File: src/rtl/mdu_issue_ctrl.sv
// mdu_issue_ctrl: E-stage MD issue/hazard control with a shadow busy countdown; `MDU_PERF_CNT_EN adds perf_issue/perf_stall counters.
module mdu_issue_ctrl #(
  parameter int MULT_CYCLES = 5,
  parameter int DIV_CYCLES = 10
) (
  input  logic       clk,
  input  logic       reset,
  input  logic       e_valid,
  input  logic [3:0] e_md_sel,
  input  logic       d_md_use,
  input  logic       mdu_busy,
  output logic       mdu_start,
  output logic [3:0] mdu_op,
  output logic [3:0] mdu_time,
  output logic [1:0] read_hilo,
  output logic       stall_d,
  output logic       busy_err
`ifdef MDU_PERF_CNT_EN
  ,
  output logic [31:0] perf_issue,
  output logic [31:0] perf_stall
`endif
);
  localparam logic [3:0] MT = 4'(MULT_CYCLES);
  localparam logic [3:0] DT = 4'(DIV_CYCLES);
  typedef enum logic {IDLE, BUSY} state_t;
  state_t state;
  logic [3:0] cnt;
  logic mult, div, seq, mv, shadow;
  always_comb begin
    mult = e_md_sel inside {4'b0001, 4'b0010};
    div = e_md_sel inside {4'b0011, 4'b0100, 4'b1000};
    seq = mult || div;
    mv = e_md_sel inside {4'b0101, 4'b0110};
    shadow = state == BUSY;
    mdu_start = e_valid && seq && !shadow;
    mdu_op = e_valid && (seq || mv) ? e_md_sel : 4'b0000;
    mdu_time = !e_valid ? 4'd0 : mult ? MT : div ? DT : 4'd0;
    read_hilo = !e_valid ? 2'b00 : e_md_sel == 4'b1001 ? 2'b10 : e_md_sel == 4'b1010 ? 2'b01 : 2'b00;
    stall_d = d_md_use && (mdu_start || shadow || mdu_busy);
  end
  // the unit's busy flag includes the start cycle, so disagreement is only judged when not starting
  always_ff @(posedge clk) begin
    if (reset) begin
      state <= IDLE;
      cnt <= 4'd0;
      busy_err <= 1'b0;
    end else begin
      busy_err <= busy_err || (e_valid && seq && shadow) || (mdu_busy != shadow && !mdu_start);
      if (mdu_start) begin
        state <= BUSY;
        cnt <= mdu_time;
      end else if (shadow) begin
        cnt <= cnt - 4'd1;
        if (cnt == 4'd1) state <= IDLE;
      end
    end
  end
`ifdef MDU_PERF_CNT_EN
  always_ff @(posedge clk) begin
    if (reset) begin
      perf_issue <= 32'd0;
      perf_stall <= 32'd0;
    end else begin
      perf_issue <= perf_issue + 32'(mdu_start);
      perf_stall <= perf_stall + 32'(stall_d);
    end
  end
`endif
endmodule
File: config.mk
export PLATFORM = ihp-sg13g2
export DESIGN_NAME = mdu_issue_ctrl
export DESIGN_NICKNAME = d
export VERILOG_FILES = /design/src/rtl/mdu_issue_ctrl.sv
export SDC_FILE = /design/constraint.sdc
export NUM_CORES = 1
export LEC_CHECK = 0
export CAP_MARGIN = 20
export CORE_AREA = 17 17 80 83
export DETAILED_ROUTE_END_ITERATION = 12
export DIE_AREA = 0 0 97 100
export DONT_BUFFER_PORTS = 1
export GPL_ROUTABILITY_DRIVEN = 0
export PLACE_DENSITY = 0.5
export SLEW_MARGIN = 20
export SYNTH_ARGS = -nofsm -noshare
export SYNTH_HDL_FRONTEND = slang
export SYNTH_SLANG_ARGS = --single-unit
File: constraint.sdc
create_clock -name clk -period 0.8 [get_ports clk]
set_clock_uncertainty 0.05 [all_clocks]
set_input_delay 0 -clock clk [delete_from_list [all_inputs] [get_ports clk]]
set_output_delay 0 -clock clk [all_outputs]
set_load 0.005 [all_outputs]
# ---- After elaboration in Yosys (flattened, before gate mapping)
# Cells that the tools add are included.
dict set report classes {
  addsub 1
  n_eq_ne 11
  n_mux 12
  n_reduce_logical 18
}
# op n
set ops {}
lappend ops {{$mux W4} 6}
lappend ops {{$eq A4 B3 Y1 const B} 3}
lappend ops {{$eq A4 B4 Y1 const B} 3}
lappend ops {{$eq A4 B1 Y1 const B} 2}
lappend ops {{$eq A4 B2 Y1 const B} 2}
lappend ops {{$logic_and A1 B1 Y1} 6}
lappend ops {{$logic_or A1 B1 Y1} 6}
lappend ops {{$reduce_bool A2 Y1} 3}
lappend ops {{$mux W1} 4}
lappend ops {{$mux W2} 2}
lappend ops {{$sub A4 B1 Y4 const B} 1}
lappend ops {{$reduce_bool A3 Y1} 1}
lappend ops {{$logic_not A1 Y1} 2}
lappend ops {{$ne A1 B1 Y1} 1}
dict set report totals {
  reg_bits 6
  output_inout_bits 13
}

# ---- Logic depth before layout (Yosys ltp)
# Gate-level depths: netlist (run 1).
dict set report depth {
  word_depth 8
  depth_mapped 5
  mapped_depth_nobuf 5
}

# ---- Worst setup path before layout (run 1)
# No wires, ideal clock.
dict set report synth_path {
  path_type {reg-to-reg}
  from {register state (netlist: shadow)}
  to {register busy_err}
  setup_ps 118
  arrival_time_ps 629
  required_ps 632
  path_slack_ps 3
  path_stages_with_launch 5
  n_path_buf 0
  period_less_slack_ps 797
  path_cell_list {dfrbpq_1 > inv_1 > nor3_1 > nand4_1 > and4_1}
}
dict set report synth_between {
  elab_chain_cells 5
  word_cells_on_any_way 8
}
# item line
set synth_rtl {}
lappend synth_rtl {{start: declaration} 27} ;# state_t state;
lappend synth_rtl {{start signal: assignment} 45} ;# state <= IDLE;
lappend synth_rtl {{start signal: assignment} 51} ;# state <= BUSY;
lappend synth_rtl {{start signal: assignment} 55} ;# if (cnt == 4'd1) state <= IDLE;
lappend synth_rtl {{$logic_not A1 Y1} 36} ;# mdu_start = e_valid && seq && !shadow;
lappend synth_rtl {{$logic_and A1 B1 Y1} 36}
lappend synth_rtl {{$logic_not A1 Y1} 49} ;# busy_err <= busy_err || (e_valid && seq && shadow) || (mdu_busy != shadow && !mdu_start);
lappend synth_rtl {{$logic_and A1 B1 Y1} 49}
lappend synth_rtl {{$logic_or A1 B1 Y1 *} 49}
lappend synth_rtl {{end signal: assignment} 49}
lappend synth_rtl {{end: declaration} 17} ;# output logic busy_err
# Mark *: on every way between the ends. The rest lies on a longest branch, timed or not.
# A chain may end at the register's enable or synchronous reset.

# ---- Worst setup path after layout (run 1)
dict set report layout_path {
  from {register cnt[0]}
  to {register cnt[0]}
}
dict set report layout_between {
  elab_chain_cells 3
}
# item line
set layout_rtl {}
lappend layout_rtl {{start: declaration} 28} ;# logic [3:0] cnt;
lappend layout_rtl {{start signal: assignment} 52} ;# cnt <= mdu_time;
lappend layout_rtl {{start signal: assignment} 54} ;# cnt <= cnt - 4'd1;
lappend layout_rtl {{$sub A4 B1 Y4} 54}
lappend layout_rtl {{$mux W4} 53} ;# end else if (shadow) begin
lappend layout_rtl {{$mux W4} 50} ;# if (mdu_start) begin
# No other way between the ends. The select of a mux whose other input is x is not followed.

==> summary.md, run 1 <==
| Metric | Value |
|---|---|
| Status | `complete, but fails checks` |
| Violated checks | `hold timing` |
| Unrepaired setup endpoints after global routing | `yes` |
| GR Util Metal2 | `10.1%` |
| Routed len/inst | `24.7 µm` |
| Worst-path fanout max | `4` |
| Critical Path Max Stage Delay | `0.22 ns` |
| First-pass GRT wire length | `3.90 mm` |
| Cts bufs inserted | `3` |
| P&R area growth vs syn | `29.1%` |
| Mapped Cells | `78` |
| Pins over their fanout limit | `0` |
| Dpl cells | `90` |
| Total vias in the final route | `611` |
| Minimum clock period after layout | `0.769 ns` |
| Top Ports | `22` |
| Cell mode on critical path | `buf_1` |
| Nets | `114` |
| DPL Wire Length | `1.82 mm` |
| Minimum hold slack | `-0.00413 ns` |
| Hold Path Class | `input pin to flop` |
| Power, Total | `0.000784 W` |
| Die Y | `100 µm` |
| Die area | `0.00970 mm²` |
| Tightest Pin Transition | `0.281 ns` |
| Simple-gate portion of the synthesized area | `45.7%` |
| P_leak | `162 nW` |
| Tapcell Cnt | `0` |
| Largest family of logic cells by synthesized area | `simple AND/OR/NAND/NOR gates` |
| Power density cells | `637 mW/mm²` |
| Register Area | `299 µm²` |
| Vias in the first global route | `625` |
| Setup WS post-layout | `0.0307 ns` |
| Critical path class | `flop to flop` |
| Slew margin rel. | `88.8%` |
| Number of synthesized register bits | `6` |
| Syn_area_per_cell | `12.2 µm²` |
| # fillers | `267` |
| Row Count | `16` |
| Crit. End Element | `flop` |
| PortBufs | `0` |
| Register-to-Register Path Depth | `4` |
| Cell breakdown of the critical path | `buf_1 > buf_1 > o21ai_1 > a221oi_1` |
| Drt initial violations | `38` |
| Clock Tree Root | `buf_2` |
| Drc violations | `0` |
| Area occupied by multi-input gates | `613 µm²` |
| Max clock buf depth | `2` |
| Most common flop cell mapped by yosys | `dfrbpq_1` |
| Yosys cell types | `23` |
| Max-Cap Viols | `0` |
| Antenna cells | `0` |
| Fraction of layout cells with a size suffix above 1 | `14.6%` |
| Data required, critical path | `0.75 ns` |
| Via/cell ratio | `5.93` |
| Synth Cell Area | `953 µm²` |
| Top Usage Layer GRT | `Metal2` |
| Cell Count, Final, Fillers Out | `103` |
| Sequential share of the synthesized area | `30.9%` |
| Synthesis Warnings | `1` |
| Pre-antenna DRT Iters | `6` |
| CTS tree | `done` |
| Crit path max-delay family | `flip-flops` |
| Final count of negative-setup-slack endpoints | `0` |
| CP Data Arrival Time | `0.72 ns` |
| Chip width | `97 µm` |
| Pre-CTS WS | `-0.0126 ns` |
| Core area | `0.00377 mm²` |
| Worst hold path depth | `3` |
| Total Wirelength | `2.54 mm` |
| Worst reg2reg path startpoint | `cnt[0]` |
| Maximum vdd ir drop | `0.00409 V` |
| Total GRT Usage | `3.80%` |
| CP bufs+invs | `2` |
| Clock latency on the worst-skew pair | `0.14 ns` |
| Final TNS setup | `0 ns` |
| Post-DRT Antenna Nets | `0` |
| Max stage delay cell, worst path | `dfrbpq_2` |
| CTS sink cnt | `6` |
| Fmax achieved | `1300 MHz` |
| Metal3 GRT Util | `5.77%` |
| Final Max Slew Viols | `0` |
| Clock slew at reported path FFs | `0.04 ns` |
| Fin crit share | `96.2%` |
| Xor/xnor share of the synthesized area | `4.57%` |
| Compound-Gate Fraction of Synth Area | `11.4%` |
| Mux cell area share after synthesis | `0%` |
| Hold path start | `reset` |
| Worst hold path endpoint | `cnt[3]` |
| Metal4 Resource Use GR | `0%` |
| R2R setup slack | `0.03 ns` |
| Initial antenna violation count | `0` |
| Crit path launch type | `flop` |
| CTS HTree Levels | `1` |
| GRT overflow | `0` |
| Final Hold Vio Count | `1` |
| Starting Density | `25.2%` |
| Largest net degree at the start of global routing | `10` |
| R2r endpoint | `cnt[0]` |
==> power breakdown <==
group	internal [W]	switching, W	total, W
Clock	0.0000735	0.0000658	0.000139
Sequential	0.000447	0.0000203	0.000468
Combinational	0.0000872	0.0000895	0.000177
==> sequential cells by signal, summed over array words and instances, names as in the netlist <==
signal,flops
busy_err,1
cnt,4
shadow,1
==> metal layers <==
metal   share of wire [%]  wire length, µm  vias up
Metal1                  -                -      323
Metal3                 47             1190        4
Metal2                 53             1340      284
Metal4               0.63               16        0
Metal5                  0                0        -
==> repair_timing <==
action                                  in CTS  in global routing
hold endpoints to repair                    10                  6
setup buffers                                0                  4
endpoints found under the setup margin       5                  6
pin swaps                                    2                  5
gates resized for setup                      5                  5
hold buffers                                 4                  2
==> area by class of cell <==
cell class / instances / share of cell area [%]
flip-flops and latches: 6 / 24.3
inverters: 9 / 4.13
tie cells: 6 / 3.54
multi-input cells: 60 / 49.9
repair buffers: 19 / 15.9
clock buffers: 3 / 2.21
==> worst min-delay path, stage by stage <==
cell,delay [ns]
nor2b_1,0.03
nand4_1,0.05
nand3_1,0.07
==> synthesized netlist by cell type (all sizes together) (3+ instances only) <==
| master | count | share of area [%] |
|---|---|---|
| nand4 | 3 | 3.4 |
| dfrbpq | 6 | 31 |
| nand3 | 4 | 3.8 |
| nand2 | 7 | 5.3 |
| a21oi | 6 | 5.7 |
| nor2b | 3 | 2.9 |
| xor2 | 3 | 4.6 |
| inv | 9 | 5.1 |
| nor3 | 6 | 5.7 |
| nor4 | 4 | 4.6 |
| nor2 | 7 | 5.3 |
| and2 | 3 | 2.9 |
| nand3b | 3 | 4.0 |
==> how the worst max path moves through the flow <==
stage	cells past startpoint	end	startpoint	slack, ns
finish	4	cnt[0]	cnt[0]	0.03
global route	4	cnt[0]	cnt[0]	-0.03
CTS	4	busy_err	shadow	-0.0009
detailed placement	4	busy_err	shadow	-0.01
global placement	4	busy_err	shadow	0.001
floorplan	4	busy_err	shadow	0.003
==> cells by family (layout without fill, tap and decap cells) <==
logic type / Yosys count / after routing
other cells: 1 / 6
simple gates: 46 / 46
flops: 6 / 6
xor+xnor: 3 / 3
compound gates: 11 / 11
buf+inv: 11 / 31
==> placed cells by master, fill, tap and decap left out, drive strengths merged, types with 2 or more instances in the layout <==
cell type,n
buf,16
inv,9
nor2,7
nand2,7
a21oi,6
tiehi,6
dlygate4sd3,6
nor3,6
dfrbpq,6
nand3,4
nor4,4
xor2,3
and2,3
nand3b,3
nand4,3
nor2b,3
a22oi,2
and3,2
o21ai,2
==> stage by stage <==
stage / instance area, µm² / utilization, %
after floorplan: 989 / -
after CTS: 1150 / 30.5
after global placement: 1040 / 27.5
final: 1230 / 32.6
after global routing: 1230 / 32.6
after detailed placement: 1040 / 27.5
Power figures use the tool's default switching activity.
==> run 2: changes to the inputs <==
- ABC_AREA: default -> 1
- PLACE_DENSITY: 0.5 -> 0.48
==> run 2 against run 1 <==
Worst setup slack gained 0.012 ns. The run now ends clean. Clock power is essentially flat. Utilization shrank 0.77 points. Global-route usage shrank 0.41 points. Largest power group unchanged.
==> summary.md, run 2 <==
| Metric | Value |
|---|---|
| Starting Density | `23.7% (was 25.2%)` |
| Antenna cells | `0 (unchanged)` |
| Die Y | `100 µm (unchanged)` |
| Final Max Slew Viols | `0 (unchanged)` |
| Mapped Cells | `79 (was 78)` |
| Final Cell Area | `0.00120 mm² (was 0.00123 mm²)` |
| Largest net degree at the start of global routing | `7 (was 10)` |
| CTS sink cnt | `6 (unchanged)` |
| Power, Total | `0.000801 W (was 0.000784 W)` |
| Yosys cell types | `20 (was 23)` |
| GRT overflow | `0 (unchanged)` |
| Crit path launch type | `flop (unchanged)` |
| Critical path class | `flop to flop (unchanged)` |
| Chip width | `97 µm (unchanged)` |
| Max clock buf depth | `2 (unchanged)` |
| Total vias in the final route | `558 (was 611)` |
| Top Ports | `22 (unchanged)` |
| Max stage delay cell, worst path | `dfrbpq_2 (unchanged)` |
| Syn_area_per_cell | `11.3 µm² (was 12.2 µm²)` |
| Final TNS setup | `0 ns (unchanged)` |
| Cell Count, Final, Fillers Out | `111 (was 103)` |
| PortBufs | `0 (unchanged)` |
| Most frequent cells in the layout | `19 x buf_1, 11 x nand2_1, 9 x inv_1 (was 11 x buf_1, 8 x inv_1, 7 x nor2_1)` |
| Xor/xnor share of the synthesized area | `1.63% (was 4.57%)` |
| Max-Cap Viols | `0 (unchanged)` |
| Cell breakdown of the critical path | `inv_4 > buf_2 > nor3_1 > a22oi_1 > nand2_1 > a21oi_1 (was buf_1 > buf_1 > o21ai_1 > a221oi_1)` |
| Nets | `122 (was 114)` |
| Hold Path Class | `input pin to output pin (was input pin to flop)` |
| Drc violations | `0 (unchanged)` |
| Routed len/inst | `18.3 µm (was 24.7 µm)` |
| Row Count | `16 (unchanged)` |
| Vias in the first global route | `542 (was 625)` |
| CTS tree | `done (unchanged)` |
| Drt initial violations | `48 (was 38)` |
| Pins over their fanout limit | `0 (unchanged)` |
| Commonest non-fill, non-tap cell in the layout | `buf_1 (unchanged)` |
| Final count of negative-setup-slack endpoints | `0 (unchanged)` |
| Top post-synthesis cells by count | `14 x inv_1, 12 x nand2_1, 9 x nor2_1 (was 9 x inv_1, 7 x nand2_1, 7 x nor2_1)` |
| Status | `finished clean (was complete, but fails checks)` |
| Mux cell area share after synthesis | `2.03% (was 0%)` |
| Initial antenna violation count | `0 (unchanged)` |
| Area after DPL | `0.00106 mm² (was 0.00104 mm²)` |
| Minimum clock period after layout | `0.757 ns (was 0.769 ns)` |
| Crit. End Element | `flop (unchanged)` |
| Number of synthesized register bits | `6 (unchanged)` |
| Tapcell Cnt | `0 (unchanged)` |
| Top cells by area, synth | `dfrbpq_1 33%, nand2_1 9.8%, inv_1 8.5% (was dfrbpq_1 31%, a21oi_1 5.7%, nor3_1 5.7%)` |
| Simple-gate portion of the synthesized area | `42.1% (was 45.7%)` |
| Fin crit share | `94.7% (was 96.2%)` |
| Share of the synthesized area in the top cell type | `32.9% (was 30.9%)` |
| Clock Tree Root | `buf_2 (unchanged)` |
| Die area | `0.00970 mm² (unchanged)` |
| P_leak | `161 nW (was 162 nW)` |
| Clock latency on the worst-skew pair | `0.15 ns (was 0.14 ns)` |
| Pre-antenna DRT Iters | `4 (was 6)` |
| Fmax achieved | `1320 MHz (was 1300 MHz)` |
| Pre-CTS WS | `-0.0231 ns (was -0.0126 ns)` |
| Worst reg2reg path startpoint | `shadow (was cnt[0])` |
| Most frequent cell after synthesis | `inv_1 (unchanged)` |
| Cts bufs inserted | `3 (unchanged)` |
| Data required, critical path | `0.78 ns (was 0.75 ns)` |
| Crit. Startpoint | `shadow (was cnt[0])` |
| Max reg flops | `4 (unchanged)` |
| # fillers | `285 (was 267)` |
| Setup WS post-layout | `0.0428 ns (was 0.0307 ns)` |
| Via/cell ratio | `5.03 (was 5.93)` |
| Crit path max-delay family | `flip-flops (unchanged)` |
| Unrepaired setup endpoints after global routing | `yes (unchanged)` |
| Maximum vdd ir drop | `0.00533 V (was 0.00409 V)` |
| First-pass GRT wire length | `3.46 mm (was 3.90 mm)` |
| CP bufs+invs | `2 (unchanged)` |
| Slew margin rel. | `91.7% (was 88.8%)` |
| Tightest Pin Transition | `0.208 ns (was 0.281 ns)` |
| Hold path start | `e_md_sel[2] (was reset)` |
| Synthesis Warnings | `1 (unchanged)` |
| Fraction of layout cells with a size suffix above 1 | `22.5% (was 14.6%)` |
| Total GRT Usage | `3.39% (was 3.80%)` |
| Largest area contributor in the netlist | `dfrbpq_1 (unchanged)` |
| Power density cells | `667 mW/mm² (was 637 mW/mm²)` |
| Clock slew at reported path FFs | `0.04 ns (about the same)` |
| Total Wirelength | `2.03 mm (was 2.54 mm)` |
| Final Hold Vio Count | `0 (was 1)` |
| DPL Wire Length | `1.69 mm (was 1.82 mm)` |
| Critical Path Max Stage Delay | `0.21 ns (was 0.22 ns)` |
| Most common flop cell mapped by yosys | `dfrbpq_1 (unchanged)` |
| CTS HTree Levels | `1 (unchanged)` |
| Synth Cell Area | `893 µm² (was 953 µm²)` |
| Dpl cells | `101 (was 90)` |
| P&R area growth vs syn | `34.6% (was 29.1%)` |
| CP Data Arrival Time | `0.74 ns (was 0.72 ns)` |
| Sequential share of the synthesized area | `32.9% (was 30.9%)` |
| Post-DRT Antenna Nets | `0 (unchanged)` |
| Core area | `0.00377 mm² (unchanged)` |
| Compound-Gate Fraction of Synth Area | `8.33% (was 11.4%)` |
| Largest Register | `cnt (unchanged)` |
| Worst-path fanout max | `4 (unchanged)` |
| Largest family of logic cells by synthesized area | `simple AND/OR/NAND/NOR gates (unchanged)` |
-- run 2: cell types whose count changed after synthesis, moves of 3 or more --
cell and delta:
and2_1 -3, inv_1 +5, nand2_1 +5, nand2_2 +4, nand3b_1 -3, nand4_1 -3, nor3_1 -3, xor2_1 -3
-- run 2: final timing paths --
path	endpoint	slack, ns	cells after the start
worst min register to register	cnt[1]	0.26	2
worst max-delay path	cnt[3]	0.04	6
worst min-delay path	mdu_op[2]	0.02	1
worst max register to register	cnt[3]	0.04	6
-- run 2: cell families (layout without fill, tap and decap cells) --
family	after synthesis	in the layout
flops	6	6
xor+xnor	1	1
simple gates	44	44
other cells	1	6
buf+inv	18	45
compound gates	8	8
mux	1	1
-- run 2: what timing repair did --
item / in CTS / in global routing
pin swaps: 1 / 3
setup endpoints to repair: 2 / 8
cloned: 0 / 0
gates resized for setup: 3 / 10
hold endpoints to repair: 8 / 0
setup buffers: 1 / 3
hold buffers: 3 / 0
-- run 2: where the power goes --
part	internal (W)	switching [W]
clock network	0.0000736	0.0000681
logic	0.0000956	0.000103
registers	0.000448	0.0000133
-- run 2: layout make-up --
class,instances,area [µm²],area share [%]
multi-input cells,54,497,41.4
flip-flops and latches,6,298,24.8
repair buffers,26,229,19.0
inverters,16,107,8.91
tie cells,6,43.5,3.63
clock buffers,3,27.2,2.27
-- run 2: worst register-to-register path, stage delays in order, from the launching register on --
cell and delay, ns:
dfrbpq_2 0.21, inv_4 0.03, buf_2 0.08, nor3_1 0.09, a22oi_1 0.09, nand2_1 0.04, a21oi_1 0.05
-- run 2: per-stage QoR --
step | hold slack, ns | utilization [%]
2_1_floorplan | -0.0195 | -
5_1_grt | 0.0259 | 31.8
6_report | 0.0186 | 31.8
3_5_place_dp | -0.00718 | 28.1
3_3_place_gp | -0.00739 | 28.1
4_1_cts | 0.0212 | 30.5
-- run 2: routing by layer --
layer   share of wire [%]  GRT usage [%]  routed length (µm)  vias up
Metal5                  0              0                   0        -
Metal4                2.1              0                  42        0
Metal3                 49           5.55                 988        9
Metal2                 49           8.42                1000      236
Metal1                  -              -                   -      313
==> run 3: changes to the inputs <==
- GPL_TIMING_DRIVEN: default -> 0
- PLACE_DENSITY: 0.48 -> 0.47
- clock period: 0.8 -> 0.92 ns (I/O delays scaled with it)
==> run 3 against run 2 <==
Global-route usage down 0.39 points. Combinational power fell by 36%. Critical path depth grew 1. Worst hold slack got worse by 0.00099 ns. Sequential share of layout area up 4.4 points. Utilization down 5.0 points. Sequential cell count unchanged. Worst setup slack improved by 0.051 ns. Final cell count shrank 19%.
==> summary.md, run 3 (synthesis gave the netlist of run 2 again) <==
| Metric | Value |
|---|---|
| Final Hold Vio Count | `0 (unchanged)` |
| R2R setup slack | `0.09 ns (was 0.04 ns)` |
| Fmax achieved | `1210 MHz (was 1320 MHz)` |
| Total Wirelength | `1.85 mm (was 2.03 mm)` |
| CP bufs+invs | `2 (unchanged)` |
| Critical path class | `flop to flop (unchanged)` |
| Layout Utilization | `26.8% (was 31.8%)` |
| Top Ports | `22 (unchanged)` |
| Vias in the first global route | `445 (was 542)` |
| Row Count | `16 (unchanged)` |
| Crit. End Element | `flop (unchanged)` |
| Core area | `0.00377 mm² (unchanged)` |
| Tapcell Cnt | `0 (unchanged)` |
| Pins over their fanout limit | `0 (unchanged)` |
| Final Max Slew Viols | `0 (unchanged)` |
| CP Data Arrival Time | `0.80 ns (was 0.74 ns)` |
| GRT overflow | `0 (unchanged)` |
| Drt initial violations | `28 (was 48)` |
| Postcts setup bufs | `0 (was 1)` |
| Fin crit share | `89.8% (was 94.7%)` |
| Final TNS setup | `0 ns (unchanged)` |
| Starting Density | `23.7% (unchanged)` |
| Worst hold path depth | `1 (unchanged)` |
| Worst hold path endpoint | `stall_d (was mdu_op[2])` |
| Max stage delay cell, worst path | `dfrbpq_1 (was dfrbpq_2)` |
| Register Area | `296 µm² (was 298 µm²)` |
| Tightest Pin Transition | `0.223 ns (was 0.208 ns)` |
| Via/cell ratio | `5.22 (was 5.03)` |
| Max-Cap Viols | `0 (unchanged)` |
| DPL Wire Length | `1.54 mm (was 1.69 mm)` |
| Drc violations | `0 (unchanged)` |
| Critical Path Max Stage Delay | `0.20 ns (was 0.21 ns)` |
| Power density cells | `646 mW/mm² (was 667 mW/mm²)` |
| Max clock buf depth | `2 (unchanged)` |
| Commonest non-fill, non-tap cell in the layout | `inv_1 (was buf_1)` |
| Hold Path Class | `input pin to output pin (unchanged)` |
| Total vias in the final route | `470 (was 558)` |
| Total GRT Usage | `3.00% (was 3.39%)` |
| Post-DRT Antenna Nets | `0 (unchanged)` |
| Crit. Startpoint | `cnt[0] (was shadow)` |
| PortBufs | `0 (unchanged)` |
| CTS sink cnt | `6 (unchanged)` |
| Chip width | `97 µm (unchanged)` |
| Maximum vdd ir drop | `0.00585 V (was 0.00533 V)` |
| Unrepaired setup endpoints after global routing | `no (was yes)` |
| Worst reg2reg path startpoint | `cnt[0] (was shadow)` |
| CTS HTree Levels | `1 (unchanged)` |
| Hold path start | `d_md_use (was e_md_sel[2])` |
| Fraction of layout cells with a size suffix above 1 | `14.4% (was 22.5%)` |
| Nets | `101 (was 122)` |
| Final count of negative-setup-slack endpoints | `0 (unchanged)` |
| P&R area growth vs syn | `13.4% (was 34.6%)` |
| R2r endpoint | `cnt[3] (unchanged)` |
| Metal2 wire length | `810 µm (was 1.00 mm)` |
| Largest Register | `cnt (unchanged)` |
| Clock latency on the worst-skew pair | `0.15 ns (about the same)` |
| Max reg flops | `4 (unchanged)` |
| P_leak | `174 nW (was 161 nW)` |
| Slew margin rel. | `91.1% (was 91.7%)` |
| Most frequent cells in the layout | `13 x inv_1, 11 x nand2_1, 9 x nor2_1 (was 19 x buf_1, 11 x nand2_1, 9 x inv_1)` |
| Die Y | `100 µm (unchanged)` |
| Worst-path fanout max | `3 (was 4)` |
| Cell breakdown of the critical path | `inv_2 > nand2_2 > inv_1 > nand2b_1 > a22oi_1 > nand2_1 > a21oi_1 (was inv_4 > buf_2 > nor3_1 > a22oi_1 > nand2_1 > a21oi_1)` |
| CTS tree | `done (unchanged)` |
| Largest net degree at the start of global routing | `9 (was 7)` |
| Routed len/inst | `20.5 µm (was 18.3 µm)` |
| Pre-antenna DRT Iters | `4 (unchanged)` |
| Minimum clock period after layout | `0.826 ns (was 0.757 ns)` |
| WL Metal3 | `995 µm (was 988 µm)` |
| # fillers | `275 (was 285)` |
| Data required, critical path | `0.89 ns (was 0.78 ns)` |
| Status | `finished clean (unchanged)` |
| Metal4 wire len | `41 µm (was 42 µm)` |
| First-pass GRT wire length | `2.94 mm (was 3.46 mm)` |
| Area occupied by multi-input gates | `486 µm² (was 497 µm²)` |
| Cts bufs inserted | `3 (unchanged)` |
| Clock slew at reported path FFs | `0.04 ns (about the same)` |
| Crit path max-delay family | `flip-flops (unchanged)` |
| Antenna cells | `0 (unchanged)` |
| Crit path launch type | `flop (unchanged)` |
| Minimum hold slack | `0.0176 ns (was 0.0186 ns)` |
| Clock Tree Root | `buf_2 (unchanged)` |
| Initial antenna violation count | `0 (unchanged)` |
| Die area | `0.00970 mm² (unchanged)` |
| Register-to-Register Path Depth | `7 (was 6)` |
==> run 3: changes by cell type in the layout (fill, tap and decap cells not counted), moves of 2 or more <==
cell and delta:
nor2_2 -2, nor2_1 +2, inv_1 +4, inv_2 -3, buf_2 -3, buf_1 -17
==> run 3: where the power goes <==
| part | internal (W) | total, W | switching [W] |
|---|---|---|---|
| logic | 0.0000537 | 0.000126 | 0.0000718 |
| registers | 0.000388 | 0.000404 | 0.0000158 |
| clock network | 0.0000640 | 0.000124 | 0.0000598 |
==> run 3: how the worst max path moves through the flow <==
stage / slack [ns] / depth (start not counted) / end
after floorplan: 0.17 / 7 / cnt[3]
after global placement: 0.06 / 9 / busy_err
after detailed placement: 0.06 / 9 / busy_err
after CTS: 0.05 / 7 / cnt[3]
after global routing: 0.03 / 7 / cnt[3]
final: 0.09 / 7 / cnt[3]
==> run 3: area by class of cell <==
class	count	area share, %
multi-input cells	54	48.0
tie cells	6	4.30
inverters	16	9.50
repair buffers	3	4.84
flip-flops and latches	6	29.2
clock buffers	3	2.69
plain buffers	2	1.43
==> run 3: timing repair <==
| action | 4_1_cts | 5_1_grt |
|---|---|---|
| hold buffers | 2 | 1 |
| resized for setup | 0 | 3 |
| hold endpoints to repair | 8 | 1 |
| endpoints found under the setup margin | 0 | 3 |
==> run 3: metal layers <==
metal,vias up,GRT usage [%],part of all wire [%]
Metal1,267,-,-
Metal2,190,7.19,44
Metal3,13,5.09,54
Metal4,0,0,2.2
Metal5,-,0,0
==> run 3: stage by stage <==
stage / std cells / setup WS (ns) / power (W) / area [µm²]
after floorplan: 84 / 0.166 / 0.000497 / 929
after global placement: 84 / 0.0556 / 0.000519 / 929
after detailed placement: 84 / 0.0564 / 0.000520 / 929
after CTS: 89 / 0.0547 / 0.000653 / 989
after global routing: 90 / 0.0266 / 0.000696 / 1010
final: 90 / 0.0941 / 0.000654 / 1010
==> run 3: worst reg2reg max path, stage by stage, from the launching register on <==
cell,delay (ns)
dfrbpq_1,0.20
inv_2,0.05
nand2_2,0.07
inv_1,0.07
nand2b_1,0.06
a22oi_1,0.07
nand2_1,0.06
a21oi_1,0.06
